$ cat config.mk
export PLATFORM = ihp-sg13g2
export DESIGN_NAME = mac_sequencer
export DESIGN_NICKNAME = d
export VERILOG_FILES = /design/src/rtl/mac_sequencer_pkg.sv /design/src/rtl/mac_issue_counter.sv /design/src/rtl/mac_sequencer.sv
export SDC_FILE = /design/constraint.sdc
export NUM_CORES = 1
export LEC_CHECK = 0
export BUFFER_PORTS_ARGS = -buffer_cell sg13g2_buf_4
export CORE_MARGIN = 20
export CORE_UTILIZATION = 53
export CTS_CLUSTER_DIAMETER = 50
export DETAILED_ROUTE_END_ITERATION = 10
export PLACE_DENSITY_LB_ADDON = 0.3
export SLEW_MARGIN = 20
export SYNTH_ARGS = -nofsm -noshare
export SYNTH_HDL_FRONTEND = slang
export SYNTH_SLANG_ARGS = --single-unit
$ cat constraint.sdc
create_clock -name i_clk -period 1.92 [get_ports i_clk]
set_input_delay 0.384 -clock i_clk [delete_from_list [all_inputs] [get_ports i_clk]]
set_output_delay 0.384 -clock i_clk [all_outputs]
set_load 0.05 [all_outputs]
$ cat src/rtl/mac_sequencer_pkg.sv
// Shared types and constants for the MAC sequencer and its issue counter.
// FloPoCo floats carry a 2-bit exception tag above the IEEE-style payload.
package mac_sequencer_pkg;

    localparam int LEN_W_DEF   = 8;
    localparam int WADDR_W_DEF = 16;

    localparam logic [1:0] FP_EXC_ZERO   = 2'b00;
    localparam logic [1:0] FP_EXC_NORMAL = 2'b01;
    localparam logic [1:0] FP_EXC_INF    = 2'b10;
    localparam logic [1:0] FP_EXC_NAN    = 2'b11;

    typedef enum logic [1:0] {
        S_IDLE   = 2'd0,
        S_ISSUE  = 2'd1,
        S_DRAIN  = 2'd2,
        S_OUTPUT = 2'd3
    } seq_state_e;

endpackage

$ cat src/rtl/mac_issue_counter.sv
// Element, neuron and running weight-address counters for the sequencer.
// The weight address advances by one per issue, so no multiplier is needed.
module mac_issue_counter
    import mac_sequencer_pkg::*;
#(
    parameter int LEN_W   = LEN_W_DEF,
    parameter int WADDR_W = WADDR_W_DEF
) (
    input  logic               i_clk,
    input  logic               i_rst_n,
    input  logic               i_clr,
    input  logic               i_step,
    input  logic               i_next,
    input  logic [LEN_W-1:0]   i_num_in,
    input  logic [LEN_W-1:0]   i_num_out,
    output logic [LEN_W-1:0]   o_elem,
    output logic [LEN_W-1:0]   o_neuron,
    output logic [WADDR_W-1:0] o_addr,
    output logic               o_last_elem,
    output logic               o_last_neuron
);

    logic [LEN_W-1:0]   r_elem;
    logic [LEN_W-1:0]   r_neuron;
    logic [WADDR_W-1:0] r_addr;
    logic               w_last_elem;

    assign w_last_elem = (r_elem == i_num_in - 1'b1);

    always_ff @(posedge i_clk or negedge i_rst_n) begin
        if (!i_rst_n) begin
            r_elem   <= '0;
            r_neuron <= '0;
            r_addr   <= '0;
        end else if (i_clr) begin
            r_elem   <= '0;
            r_neuron <= '0;
            r_addr   <= '0;
        end else begin
            if (i_step) begin
                r_addr <= r_addr + 1'b1;
                r_elem <= w_last_elem ? '0 : r_elem + 1'b1;
            end
            if (i_next) begin
                r_neuron <= r_neuron + 1'b1;
            end
        end
    end

    assign o_elem        = r_elem;
    assign o_neuron      = r_neuron;
    assign o_addr        = r_addr;
    assign o_last_elem   = w_last_elem;
    assign o_last_neuron = (r_neuron == i_num_out - 1'b1);

endmodule

$ cat src/rtl/mac_sequencer.sv
// Layer sequencer: streams weight/input reads per neuron into a MAC ALU,
// then presents each neuron result on a valid/ready handshake.
module mac_sequencer
    import mac_sequencer_pkg::*;
#(
    parameter int BIT_WIDTH  = 32,
    parameter int EXTRA_BITS = 2,
    parameter int LEN_W      = LEN_W_DEF,
    parameter int WADDR_W    = WADDR_W_DEF
) (
    input  logic                          i_clk,
    input  logic                          i_rst_n,
    input  logic                          i_start,
    input  logic                          i_abort,
    input  logic [LEN_W-1:0]              i_num_in,
    input  logic [LEN_W-1:0]              i_num_out,
    output logic [WADDR_W-1:0]            o_wrom_addr,
    output logic                          o_wrom_en,
    output logic [LEN_W-1:0]              o_in_addr,
    output logic                          o_in_en,
    output logic                          o_acc_en,
    output logic                          o_alu_reset,
    input  logic [BIT_WIDTH+EXTRA_BITS-1:0] i_acc_result,
    output logic [BIT_WIDTH+EXTRA_BITS-1:0] o_result_data,
    output logic [LEN_W-1:0]              o_result_idx,
    output logic                          o_result_valid,
    input  logic                          i_result_ready,
    output logic                          o_busy,
    output logic                          o_done
);

    localparam int DW = BIT_WIDTH + EXTRA_BITS;

    seq_state_e         r_state;
    seq_state_e         w_next;
    logic [LEN_W-1:0]   r_num_in;
    logic [LEN_W-1:0]   r_num_out;
    logic               r_drain;
    logic               r_acc_en;
    logic               r_done;
    logic [DW-1:0]      r_data;
    logic [LEN_W-1:0]   r_idx;

    logic               w_start_ok;
    logic               w_issue;
    logic               w_hs;
    logic               w_clr;
    logic [LEN_W-1:0]   w_elem;
    logic [LEN_W-1:0]   w_neuron;
    logic [WADDR_W-1:0] w_addr;
    logic               w_last_elem;
    logic               w_last_neuron;

    assign w_start_ok = i_start && (i_num_in != '0) && (i_num_out != '0);
    assign w_issue    = (r_state == S_ISSUE);
    assign w_hs       = (r_state == S_OUTPUT) && i_result_ready;
    assign w_clr      = (w_next == S_IDLE);

    mac_issue_counter #(
        .LEN_W   (LEN_W),
        .WADDR_W (WADDR_W)
    ) u_cnt (
        .i_clk         (i_clk),
        .i_rst_n       (i_rst_n),
        .i_clr         (w_clr),
        .i_step        (w_issue),
        .i_next        (w_hs),
        .i_num_in      (r_num_in),
        .i_num_out     (r_num_out),
        .o_elem        (w_elem),
        .o_neuron      (w_neuron),
        .o_addr        (w_addr),
        .o_last_elem   (w_last_elem),
        .o_last_neuron (w_last_neuron)
    );

    always_ff @(posedge i_clk or negedge i_rst_n) begin
        if (!i_rst_n) begin
            r_state <= S_IDLE;
        end else begin
            r_state <= w_next;
        end
    end

    always_comb begin
        w_next = r_state;
        unique case (r_state)
            S_IDLE:   if (w_start_ok) w_next = S_ISSUE;
            S_ISSUE:  if (w_last_elem) w_next = S_DRAIN;
            S_DRAIN:  if (r_drain) w_next = S_OUTPUT;
            S_OUTPUT: begin
                if (i_result_ready) begin
                    w_next = w_last_neuron ? S_IDLE : S_ISSUE;
                end
            end
            default:  w_next = S_IDLE;
        endcase
        // Abort outranks a same-cycle handshake
        if (i_abort && (r_state != S_IDLE)) begin
            w_next = S_IDLE;
        end
    end

    always_ff @(posedge i_clk or negedge i_rst_n) begin
        if (!i_rst_n) begin
            r_num_in  <= '0;
            r_num_out <= '0;
            r_drain   <= 1'b0;
            r_acc_en  <= 1'b0;
            r_done    <= 1'b0;
            r_data    <= '0;
            r_idx     <= '0;
        end else begin
            if ((r_state == S_IDLE) && i_start) begin
                r_num_in  <= i_num_in;
                r_num_out <= i_num_out;
            end
            r_drain  <= (r_state == S_DRAIN) && !r_drain;
            r_acc_en <= w_issue && !i_abort && (w_elem != '0);
            r_done   <= ((r_state == S_IDLE) && i_start && !w_start_ok)
                     || (w_hs && w_last_neuron && !i_abort);
            // ALU sum of the neuron settles by the second drain cycle
            if ((r_state == S_DRAIN) && r_drain) begin
                r_data <= i_acc_result;
                r_idx  <= w_neuron;
            end
        end
    end

    assign o_wrom_addr    = w_addr;
    assign o_wrom_en      = w_issue;
    assign o_in_addr      = w_elem;
    assign o_in_en        = w_issue;
    assign o_acc_en       = r_acc_en;
    assign o_alu_reset    = (r_state == S_IDLE);
    assign o_result_data  = r_data;
    assign o_result_idx   = r_idx;
    assign o_result_valid = (r_state == S_OUTPUT);
    assign o_busy         = (r_state != S_IDLE);
    assign o_done         = r_done;

endmodule

==> impl_metrics.csv, run 1 <==
group,metric,value,unit
global_routing,grt_first_pass_wirelength,23.9,mm
global_routing,grt_start_max_net_pins,17,
yosys,ys_seq_elements,95,
pwr,ir_drop,0.00580,V
global_routing,grt_overflow,0,
final_layout,final_util,0.725,
clock_network,clkSlewWorstSetupHoldPaths,0.04,ns
worst_hold_path,hold-path-cell-count,2,
yosys,synthesis.yosys.warnings,1,
final_layout,area_delta_synth_final,30.0,%
die,design.die.area,0.0265,mm²
sta,unrepaired_setup_endpoints_after_global_routing,"false",
setup_path,worst_path_largest_cell_delay,0.24,ns
placement,routabilityCongestion,0.532,
yosys,yosysSeqAreaShare,0.582,
setup_path,regToRegSetupSlack,0.28,ns
sta,final.setup.tns,0,ns
sta,fanout_violations,1,
global_routing,first_global_vias,3442,
setup_path,worstRegToRegCells,9,
sta,fmaxAchievable,611,MHz
pwr,power.density,467,mW/mm²
die,die_height,163,µm
yosys,postSynthCellCount,378,
outcome,status,"finished with violations",
routing,detailroute.via_count,3337,
clock_network,ctsHtreeMaxLevel,4,
sta,slew_headroom,0.884,
worst_hold_path,hp-start,"i_abort",
sta,report.final.slew_viol_count,0,
pwr,leakagePower,333,nW
final_layout,drive_gt1_frac,0.294,
setup_path,critical_path_peak_fanout,7,
yosys,netlist_area,0.00800,mm²
yosys,postSynthAreaPerCell,21.2,µm²
routing,vias_per_cell,6.10,
clock_network,cts_inserted_buffers,17,
sta,tightestPinTransition,0.291,ns
sta,setup_violations_final,0,
sta,fin_crit,1.64,ns
routing,dr.first_iter.drc_count,196,
worst_hold_path,min-delay-path-class,"in2reg",
final_layout,nets,603,
setup_path,worstSetupEndpointType,"register",
die,ios,128,
routing,wl,15.4,mm
clock_network,post-cts-setup-buffer-count,0,
clock_network,clk_root_buffer_cell,"buf_4",
setup_path,r2r-start,"r_num_out[1]",
yosys,synth.distinct_cells,35,
die,initial_utilization,0.558,
sta,finalCritPeriodShare,0.852,
routing,avgRoutedWirePerCell,28.1,µm
die,die_x,163,µm
clock_network,latest_clock_arrival_within_the_worst_skew_pair,0.33,ns
global_routing,grt_antenna_before_repair,0,
yosys,mappedNetlistNets,433,
setup_path,standard_cell_with_the_maximum_stage_delay_on_the_critical_path,"dfrbpq_1",
final_layout,num_antenna_cells,0,
setup_path,worstReg2RegEnd,"u_cnt.o_addr[0]",
placement,detailedPlace.worstSlack,0.127,ns
clock_network,tritoncts_clock_tree,"built",
pwr,totalPowerFinal,4.86,mW
routing,drt-pass1-iter-count,4,
clock_network,numClockSinks,95,
clock_network,cts.path.max_buffers,2,
clock_network,holdBufCountCts,0,
setup_path,required,2.14,ns
sta,worst_slack,0.284,ns
clock_network,post_cts_resized,0,
routing,final_routed_drc_violation_total,0,
global_routing,grtUsageTotal,0.0800,
placement,hpwlAfterDp,12.6,mm
setup_path,startpoint_type,"register",
die,row_count,31,
die,floorplan.core_area,0.0143,mm²
setup_path,worst-setup-path-type,"reg2reg",
routing,detail-route-antenna-nets,0,
placement,port_buffers,127,
worst_hold_path,hold_path_end,"r_state[1]",
sta,final-hold-violation-count,0,
sta,timing.clock.skew,0.00380,ns
setup_path,path_cells,"nor4_2 -> nand2_1 -> mux2_1 -> nor3_2 -> a21oi_2 -> o21ai_1 -> buf_2 -> buf_1 -> nor2_1",
setup_path,crit_arrival,1.85,ns
sta,min_hold_slack,0.193,ns
die,taps,0,
flow_run,maxCapViolations,0,
outcome,failed_checks,"fanout limit",
-- through the flow --
step,std cells,area (µm²)
floorplan,378,8000
global placement,529,10000
detailed placement,529,10000
CTS,547,10400
global route,547,10400
finish,547,10400
-- routing by layer --
metal	track usage	routed length [µm]
Metal4	0.000518	433
Metal2	0.208	8130
Metal5	0	0
Metal3	0.122	6810
-- Yosys cell counts (all sizes together) --
cell	number	area (µm²)
a21o	3	38.1
a21oi	15	147
a221oi	3	43.5
a22oi	4	43.4
and2	8	74.4
and3	3	38.1
and4	3	45.4
buf	11	120
dfrbpq	95	4650
inv	14	87.1
mux2	62	1120
nand2	19	142
nand2b	9	81.6
nand3	6	54.4
nand3b	2	25.4
nand4	3	32.7
nor2	33	247
nor2b	10	90.7
nor3	22	214
nor4	16	196
o21ai	6	54.4
or2	1	9.07
or4	2	29.0
xnor2	16	232
xor2	12	174
-- sequential cells by signal, summed over array words and instances (netlist names), 2 cells and up --
name,cells
r_num_in,8
o_result_idx,8
r_num_out,8
r_state,2
u_cnt.o_elem,8
u_cnt.o_neuron,8
o_result_data,34
u_cnt.o_addr,16
-- layout make-up --
cell class                 instances  area, µm²
timing repair buffer             162       2120
inverter                          14       87.1
sequential                        95       4650
multi-input combinational        258       3140
clock inverter                     1       5.44
clock buffer                      17        392
fill                             602       3950
-- how the worst max path moves through the flow --
stage | start | endpoint | cells after the start
3_5_place_dp | i_num_out[2] | u_cnt.o_addr[0] | 10
6_report | r_num_out[1] | u_cnt.o_addr[0] | 9
4_1_cts | r_num_out[1] | u_cnt.o_addr[0] | 9
3_3_place_gp | i_num_in[4] | u_cnt.o_addr[0] | 10
2_1_floorplan | r_state[1] | u_cnt.o_addr[11] | 7
5_1_grt | r_num_out[1] | u_cnt.o_addr[0] | 9
-- power by group --
| group | total (mW) | internal, mW | switching, mW |
|---|---|---|---|
| logic | 0.772 | 0.376 | 0.396 |
| clock network | 1.09 | 0.630 | 0.456 |
| registers | 3.00 | 2.87 | 0.130 |
| total | 4.86 | 3.87 | 0.982 |
-- cell families (layout without fill, tap and decap cells) --
family | count (synthesis) | count (layout) | synth area share
buffers and inverters | 25 | 194 | 0.0259
flip-flops | 95 | 95 | 0.582
AND/OR/NAND/NOR | 137 | 137 | 0.160
multiplexers | 62 | 62 | 0.141
XOR/XNOR | 28 | 28 | 0.0508
AO/OA/AOI/OAI | 31 | 31 | 0.0408
-- critical path, delay by kind of cell, from the launching register on --
kind | cells | cell delay [ns]
AOI/OAI and AO/OA | 2 | 0.31
buffers and inverters | 2 | 0.29
DFF | 1 | 0.24
muxes | 1 | 0.17
and+or+nand+nor | 4 | 0.51
-- cell usage in the layout, fill, tap and decap left out, drive strengths merged --
cell type / instances
and2: 8
and3: 3
or2: 1
nor4: 16
a21o: 3
nor2b: 10
a22oi: 4
nand3b: 2
buf: 179
o21ai: 6
mux2: 62
nor3: 22
inv: 15
nor2: 33
xnor2: 16
nand2: 19
nand2b: 9
a221oi: 3
xor2: 12
nand4: 3
and4: 3
or4: 2
nand3: 6
a21oi: 15
dfrbpq: 95
(Power assumes the default switching activity.)
==> inputs of run 2 (changes only) <==
- CORE_UTILIZATION: 53 -> 54
- SYNTH_HIERARCHICAL: not set -> 1
==> run 2 against run 1 <==
Against the previous run:
- the flow finishes with violations (fanout limit, setup timing)
- sequential cell count unchanged
- combinational power increased by 8.4%
- clock power is 10% higher
- count of clock-buffer cells in the layout grew 13
- non-clock buffer count rose by 29
- first-iteration DRC count decreased by 24%
- maximum frequency shrank 19%
- worst setup slack worse by 0.39 ns
- die area increased by 1.4%
- via count is 1.4% higher
- global-route usage up 0.39 points
- sequential power down 2%
- critical path type unchanged
- largest cell class unchanged
- highest routed layer is now Metal5
==> impl_metrics.csv, run 2 <==
group,metric,value,unit
die,row_count,32,
global_routing,grt_start_max_net_pins,17,
clock_network,tritoncts_clock_tree,"built",
yosys,postSynthAreaPerCell,21.7,µm²
yosys,yosysSeqAreaShare,0.561,
yosys,synth_simple_gate_area_frac,0.153,
setup_path,worst-setup-path-type,"reg2reg",
yosys,synthMostInstantiatedCell,"dfrbpq_1",
routing,drt-pass1-iter-count,4,
final_layout,multi_input_area,0.00332,mm²
clock_network,latest_clock_arrival_within_the_worst_skew_pair,0.33,ns
yosys,postSynthCellCount,383,
yosys,mappedNetlistNets,438,
die,taps,0,
pwr,sw_frac_of_total,0.207,
pwr,clockPowerShare,0.241,
yosys,muxShareOfSynthArea,0.138,
worst_hold_path,hold-path-cell-count,2,
setup_path,worstSetupEndpointType,"register",
yosys,synth_compound_area_frac,0.0354,
die,floorplan.core_area,0.0149,mm²
routing,dr.first_iter.drc_count,149,
die,die_x,164,µm
sta,min_hold_slack,0.224,ns
yosys,yosys.area_share.xor_xnor,0.0647,
sta,fmaxAchievable,493,MHz
pwr,ir_drop,0.00846,V
die,initial_utilization,0.556,
sta,timing.clock.skew,0.00401,ns
sta,fin_crit,2.03,ns
pwr,switchingPower,1.03,mW
sta,tightestPinTransition,0.370,ns
die,ios,128,
pwr,leakagePower,344,nW
placement,hpwlAfterDp,13.3,mm
placement,dp_cells,555,
clock_network,cts_inserted_buffers,17,
sta,final.setup.tns,-0.358,ns
sta,finalCritPeriodShare,1.06,
final_layout,final_util,0.728,
die,design.die.area,0.0269,mm²
setup_path,required,2.13,ns
clock_network,clkSlewWorstSetupHoldPaths,0.04,ns
die,die_height,164,µm
final_layout,drive_gt1_frac,0.294,
outcome,failed_checks,"fanout limit, setup timing",
clock_network,holdBufCountCts,0,
setup_path,crit_arrival,2.23,ns
yosys,synthesis.yosys.warnings,4,
yosys,synth.largest_area_cell,"dfrbpq_1",
final_layout,largest_register_ff_count,34,
global_routing,grt_first_pass_wirelength,25.0,mm
routing,detail-route-antenna-nets,0,
worst_hold_path,hp-start,"i_abort",
setup_path,regToRegSetupSlack,-0.11,ns
setup_path,startpoint_type,"register",
placement,routabilityCongestion,0.554,
final_layout,area_delta_synth_final,30.9,%
clock_network,ctsHtreeMaxLevel,4,
setup_path,r2r-start,"r_num_out[1]",
global_routing,grt_antenna_before_repair,0,
yosys,dominant_register_cell_in_the_synthesized_netlist,"dfrbpq_1",
yosys,yosys-top-cells-area,"dfrbpq_1 (56%), mux2_1 (13%), xor2_1 (3.7%)",
setup_path,worstReg2RegEnd,"u_cnt/o_elem[3]",
clock_network,cts.path.max_buffers,2,
global_routing,first_global_vias,3555,
clock_network,numClockSinks,95,
yosys,ys_seq_elements,95,
routing,final_routed_drc_violation_total,0,
yosys,synth_top_area_frac,0.561,
pwr,totalPowerFinal,4.97,mW
routing,wl,16.3,mm
yosys,synth_commonest_cells,"dfrbpq_1 (95), mux2_1 (61), nor2_1 (39)",
pwr,power.density,458,mW/mm²
global_routing,grtUsageTotal,0.0839,
global_routing,grt_overflow,0,
clock_network,clk_root_buffer_cell,"buf_4",
sta,setup_violations_final,5,
final_layout,ff_latch_area,0.00466,mm²
yosys,netlist_area,0.00830,mm²
placement,port_buffers,127,
final_layout,fill_cells,634,
worst_hold_path,min-delay-path-class,"in2reg",
sta,worst_slack,-0.107,ns
sta,unrepaired_setup_endpoints_after_global_routing,"true",
final_layout,num_antenna_cells,0,
final_layout,final_common_cell,"buf_4",
pwr,power.internal,3.94,mW
setup_path,worstRegToRegCells,15,
setup_path,critical_path_peak_fanout,3,
sta,report.final.slew_viol_count,0,
pwr,power.share.combinational,0.168,
flow_run,maxCapViolations,0,
pwr,seq_power_share,0.591,
worst_hold_path,hold_path_end,"r_state[1]",
routing,vias_per_cell,5.72,
final_layout,nets,635,
sta,fanout_violations,1,
final_layout,layout.cells.non_filler,592,
yosys,synth.distinct_cells,33,
final_layout,final_cell_mix,"buf_4 (129), dfrbpq_1 (89), buf_1 (73)",
outcome,status,"finished with violations",
yosys,main_combinational_cell_family_by_area_after_synthesis,"simple AND/OR/NAND/NOR gates",
sta,slew_headroom,0.853,
routing,detailroute.via_count,3384,
sta,final-hold-violation-count,0,
routing,avgRoutedWirePerCell,27.6,µm
-- run 2: metal layers --
metal | wire, µm | vias to the layer above | part of all wire | track usage
Metal5 | 21 | - | 0.0013 | 0
Metal4 | 491 | 2 | 0.030 | 0.00189
Metal3 | 6140 | 76 | 0.38 | 0.116
Metal2 | 9660 | 1486 | 0.59 | 0.232
Metal1 | - | 1820 | - | -
-- run 2: metrics by stage --
stage / cell area [µm²] / setup WS [ns]
after floorplan: 8360 / -0.0182
after global placement: 10300 / 0.0145
after detailed placement: 10300 / -0.0994
after CTS: 10800 / -0.119
after global routing: 10900 / -0.262
final: 10900 / -0.107
-- run 2: cell families (layout without fill, tap and decap cells) --
| group | Yosys count | count (layout) |
|---|---|---|
| simple gates | 136 | 136 |
| flops | 95 | 95 |
| mux | 63 | 63 |
| xor+xnor | 37 | 37 |
| compound gates | 30 | 30 |
| buf+inv | 22 | 231 |
-- run 2: layout make-up --
type | instances | area share
multi-input combinational | 266 | 0.306
timing repair buffer | 191 | 0.215
clock buffer | 30 | 0.0448
clock inverter | 1 | 0.000501
sequential | 95 | 0.429
inverter | 9 | 0.00451
-- run 2: what timing repair did --
action                                  in CTS  in global routing
pin swaps                                    4                  4
setup buffers                                5                  3
resized for setup                            7                  3
cloned                                       0                  0
endpoints found under the setup margin      25                 32
-- run 2: worst max path at each step --
stage,startpoint,end,cells past startpoint
floorplan,r_num_in[3],u_cnt/o_elem[7],14
global route,r_num_out[1],u_cnt/o_elem[6],15
global placement,r_num_out[1],u_cnt/o_elem[7],14
detailed placement,r_num_out[1],u_cnt/o_elem[7],14
CTS,r_num_out[1],u_cnt/o_elem[7],14
finish,r_num_out[1],u_cnt/o_elem[3],15
-- run 2: power by group through the flow --
stage,Sequential [mW],Clock [mW],Combinational [mW]
4_1_cts,2.94,1.22,0.831
3_5_place_dp,2.97,0,0.807
5_1_grt,2.95,1.29,0.902
6_report,2.94,1.20,0.837
3_3_place_gp,2.96,0,0.784
2_1_floorplan,3.07,0,0.402
-- run 2: critical path: stages (launching register included) --
cell	delay, ns
dfrbpq_1	0.18
or4_1	0.24
or2_1	0.13
o21ai_1	0.10
a22oi_1	0.11
nor4_2	0.17
nand3_1	0.12
nand3_1	0.07
a21oi_2	0.07
nor3_2	0.11
o21ai_1	0.12
buf_2	0.12
or3_1	0.16
xnor2_1	0.08
nand2b_1	0.08
a21oi_1	0.06
==> inputs of run 3 (changes only) <==
- TNS_END_PERCENT: not set -> 20
==> run 3 against run 2 <==
Against the previous run:
- the run still ends with fanout limit, setup timing unresolved
- die area is the same
- critical path depth did not move
- clock skew unchanged
- count of clock-buffer cells in the layout stayed put
- worst hold slack stayed put
- first-iteration DRC count did not move
- worst setup slack unchanged
- sequential share of layout area did not move
- combinational power about the same
- final area did not move
- register-to-register slack is essentially flat
- largest cell class unchanged
- highest routed layer unchanged
==> impl_metrics.csv, run 3 (synthesis results as in run 2) <==
group,metric,value,unit
outcome,status,"finished with violations",
outcome,failed_checks,"fanout limit, setup timing",
pwr,seq_power_share,0.591,
final_layout,post-route-cell-area,0.0109,mm²
global_routing,first_global_vias,3555,
routing,vias_per_cell,5.72,
placement,dpl-instance-area,0.0103,mm²
sta,fmaxAchievable,493,MHz
final_layout,final_common_cell,"buf_4",
clock_network,cts.path.max_buffers,2,
placement,routabilityCongestion,0.554,
worst_hold_path,min-delay-path-class,"in2reg",
final_layout,nets,635,
final_layout,num_antenna_cells,0,
worst_hold_path,hp-start,"i_abort",
setup_path,crit_arrival,2.23,ns
sta,final-hold-violation-count,0,
die,taps,0,
setup_path,worst-setup-path-type,"reg2reg",
routing,metal3_wl_post_dr,6.14,mm
setup_path,cp-startpoint,"r_num_out[1]",
sta,finalCritPeriodShare,1.06,
global_routing,grtUsageTotal,0.0839,
sta,worst_slack,-0.107,ns
pwr,power.density,458,mW/mm²
clock_network,ctsHtreeMaxLevel,4,
setup_path,timing.critical_path.buf_inv,1,
pwr,switchingPower,1.03,mW
routing,metal4_wirelength,491,µm
die,initial_utilization,0.556,
setup_path,regToRegSetupSlack,-0.11,ns
sta,report.final.slew_viol_count,0,
routing,avgRoutedWirePerCell,27.6,µm
global_routing,grt_first_pass_wirelength,25.0,mm
setup_path,required,2.13,ns
sta,tightestPinTransition,0.370,ns
clock_network,cts_inserted_buffers,17,
clock_network,numClockSinks,95,
routing,final_routed_drc_violation_total,0,
placement,detailedPlace.worstSlack,-0.0994,ns
setup_path,standard_cell_with_the_maximum_stage_delay_on_the_critical_path,"or4_1",
global_routing,grt_start_max_net_pins,17,
sta,fin_crit,2.03,ns
pwr,leakagePower,344,nW
placement,hpwlAfterDp,13.3,mm
final_layout,largest_register_ff_count,34,
setup_path,critical-path-top-delay-family,"simple AND/OR/NAND/NOR gates",
final_layout,final_cell_mix,"buf_4 (129), dfrbpq_1 (89), buf_1 (73)",
routing,detail-route-antenna-nets,0,
placement,port_buffers,127,
sta,fanout_violations,1,
routing,detailroute.via_count,3384,
routing,wl,16.3,mm
clock_network,holdBufCountCts,0,
pwr,ir_drop,0.00846,V
clock_network,latest_clock_arrival_within_the_worst_skew_pair,0.33,ns
clock_network,clkSlewWorstSetupHoldPaths,0.04,ns
sta,slew_headroom,0.853,
die,floorplan.core_area,0.0149,mm²
final_layout,area_delta_synth_final,30.9,%
pwr,power.share.combinational,0.168,
final_layout,drive_gt1_frac,0.294,
die,die_height,164,µm
die,die_x,164,µm
pwr,sw_frac_of_total,0.207,
global_routing,grt_overflow,0,
sta,unrepaired_setup_endpoints_after_global_routing,"true",
die,design.die.area,0.0269,mm²
pwr,power.internal,3.94,mW
routing,dr.first_iter.drc_count,149,
flow_run,maxCapViolations,0,
pwr,clockPowerShare,0.241,
setup_path,startpoint_type,"register",
setup_path,worstSetupEndpointType,"register",
routing,drt-pass1-iter-count,4,
routing,metal2Wirelength,9.66,mm
sta,setup_violations_final,5,
clock_network,tritoncts_clock_tree,"built",
die,row_count,32,
setup_path,path_cells,"or4_1 -> or2_1 -> o21ai_1 -> a22oi_1 -> nor4_2 -> nand3_1 -> nand3_1 -> a21oi_2 -> nor3_2 -> o21ai_1 -> buf_2 -> or3_1 -> xnor2_1 -> nand2b_1 -> a21oi_1",
setup_path,r2r-start,"r_num_out[1]",
global_routing,grt_antenna_before_repair,0,
clock_network,clk_root_buffer_cell,"buf_4",
setup_path,critical_path_peak_fanout,3,
sta,timing.clock.skew,0.00401,ns
die,ios,128,
setup_path,worst_path_largest_cell_delay,0.24,ns
[run 3: cell counts in the layout (fill, tap and decap cells not counted)]
Identical to the previous run, type by type.
[run 3: timing repair]
| item | in CTS | in global routing |
|---|---|---|
| resized for setup | 7 | 3 |
| pin swaps | 4 | 4 |
| setup endpoints to repair | 25 | 32 |
| setup buffers | 5 | 3 |
[run 3: stage by stage]
step | power [mW] | util | setup TNS [ns] | hold WS [ns] | cells
CTS | 4.99 | 0.726 | -0.452 | 0.214 | 591
detailed placement | 3.77 | 0.688 | -0.916 | 0.252 | 555
global placement | 3.74 | 0.688 | 0 | 0.246 | 555
floorplan | 3.47 | - | -0.0182 | 0.238 | 383
finish | 4.97 | 0.728 | -0.358 | 0.224 | 592
global route | 5.14 | 0.728 | -3.30 | 0.203 | 592
[run 3: routing by layer]
| layer | GRT usage | vias to the layer above | part of all wire |
|---|---|---|---|
| Metal1 | - | 1820 | - |
| Metal2 | 0.232 | 1486 | 0.59 |
| Metal5 | 0 | - | 0.0013 |
| Metal4 | 0.00189 | 2 | 0.030 |
| Metal3 | 0.116 | 76 | 0.38 |
[run 3: final cells by class]
class	instances	area [µm²]
multi-input combinational	266	3320
inverter	9	49.0
timing repair buffer	191	2340
clock buffer	30	486
clock inverter	1	5.44
sequential	95	4660
fill	634	4060
[run 3: final timing paths]
kind | cells past startpoint | endpoint
worst max-delay path | 15 | u_cnt/o_elem[3]
worst min-delay path | 2 | r_state[1]
worst max register to register | 15 | u_cnt/o_elem[3]
worst min register to register | 1 | r_drain
max in group asynchronous | 3 | u_cnt/o_addr[0]
min in group asynchronous | 2 | u_cnt/o_addr[5]
[run 3: power groups by stage]
stage          Combinational (mW)  Clock [mW]  Sequential (mW)
2_1_floorplan               0.402           0             3.07
3_3_place_gp                0.784           0             2.96
3_5_place_dp                0.807           0             2.97
4_1_cts                     0.831        1.22             2.94
5_1_grt                     0.902        1.29             2.95
6_report                    0.837        1.20             2.94
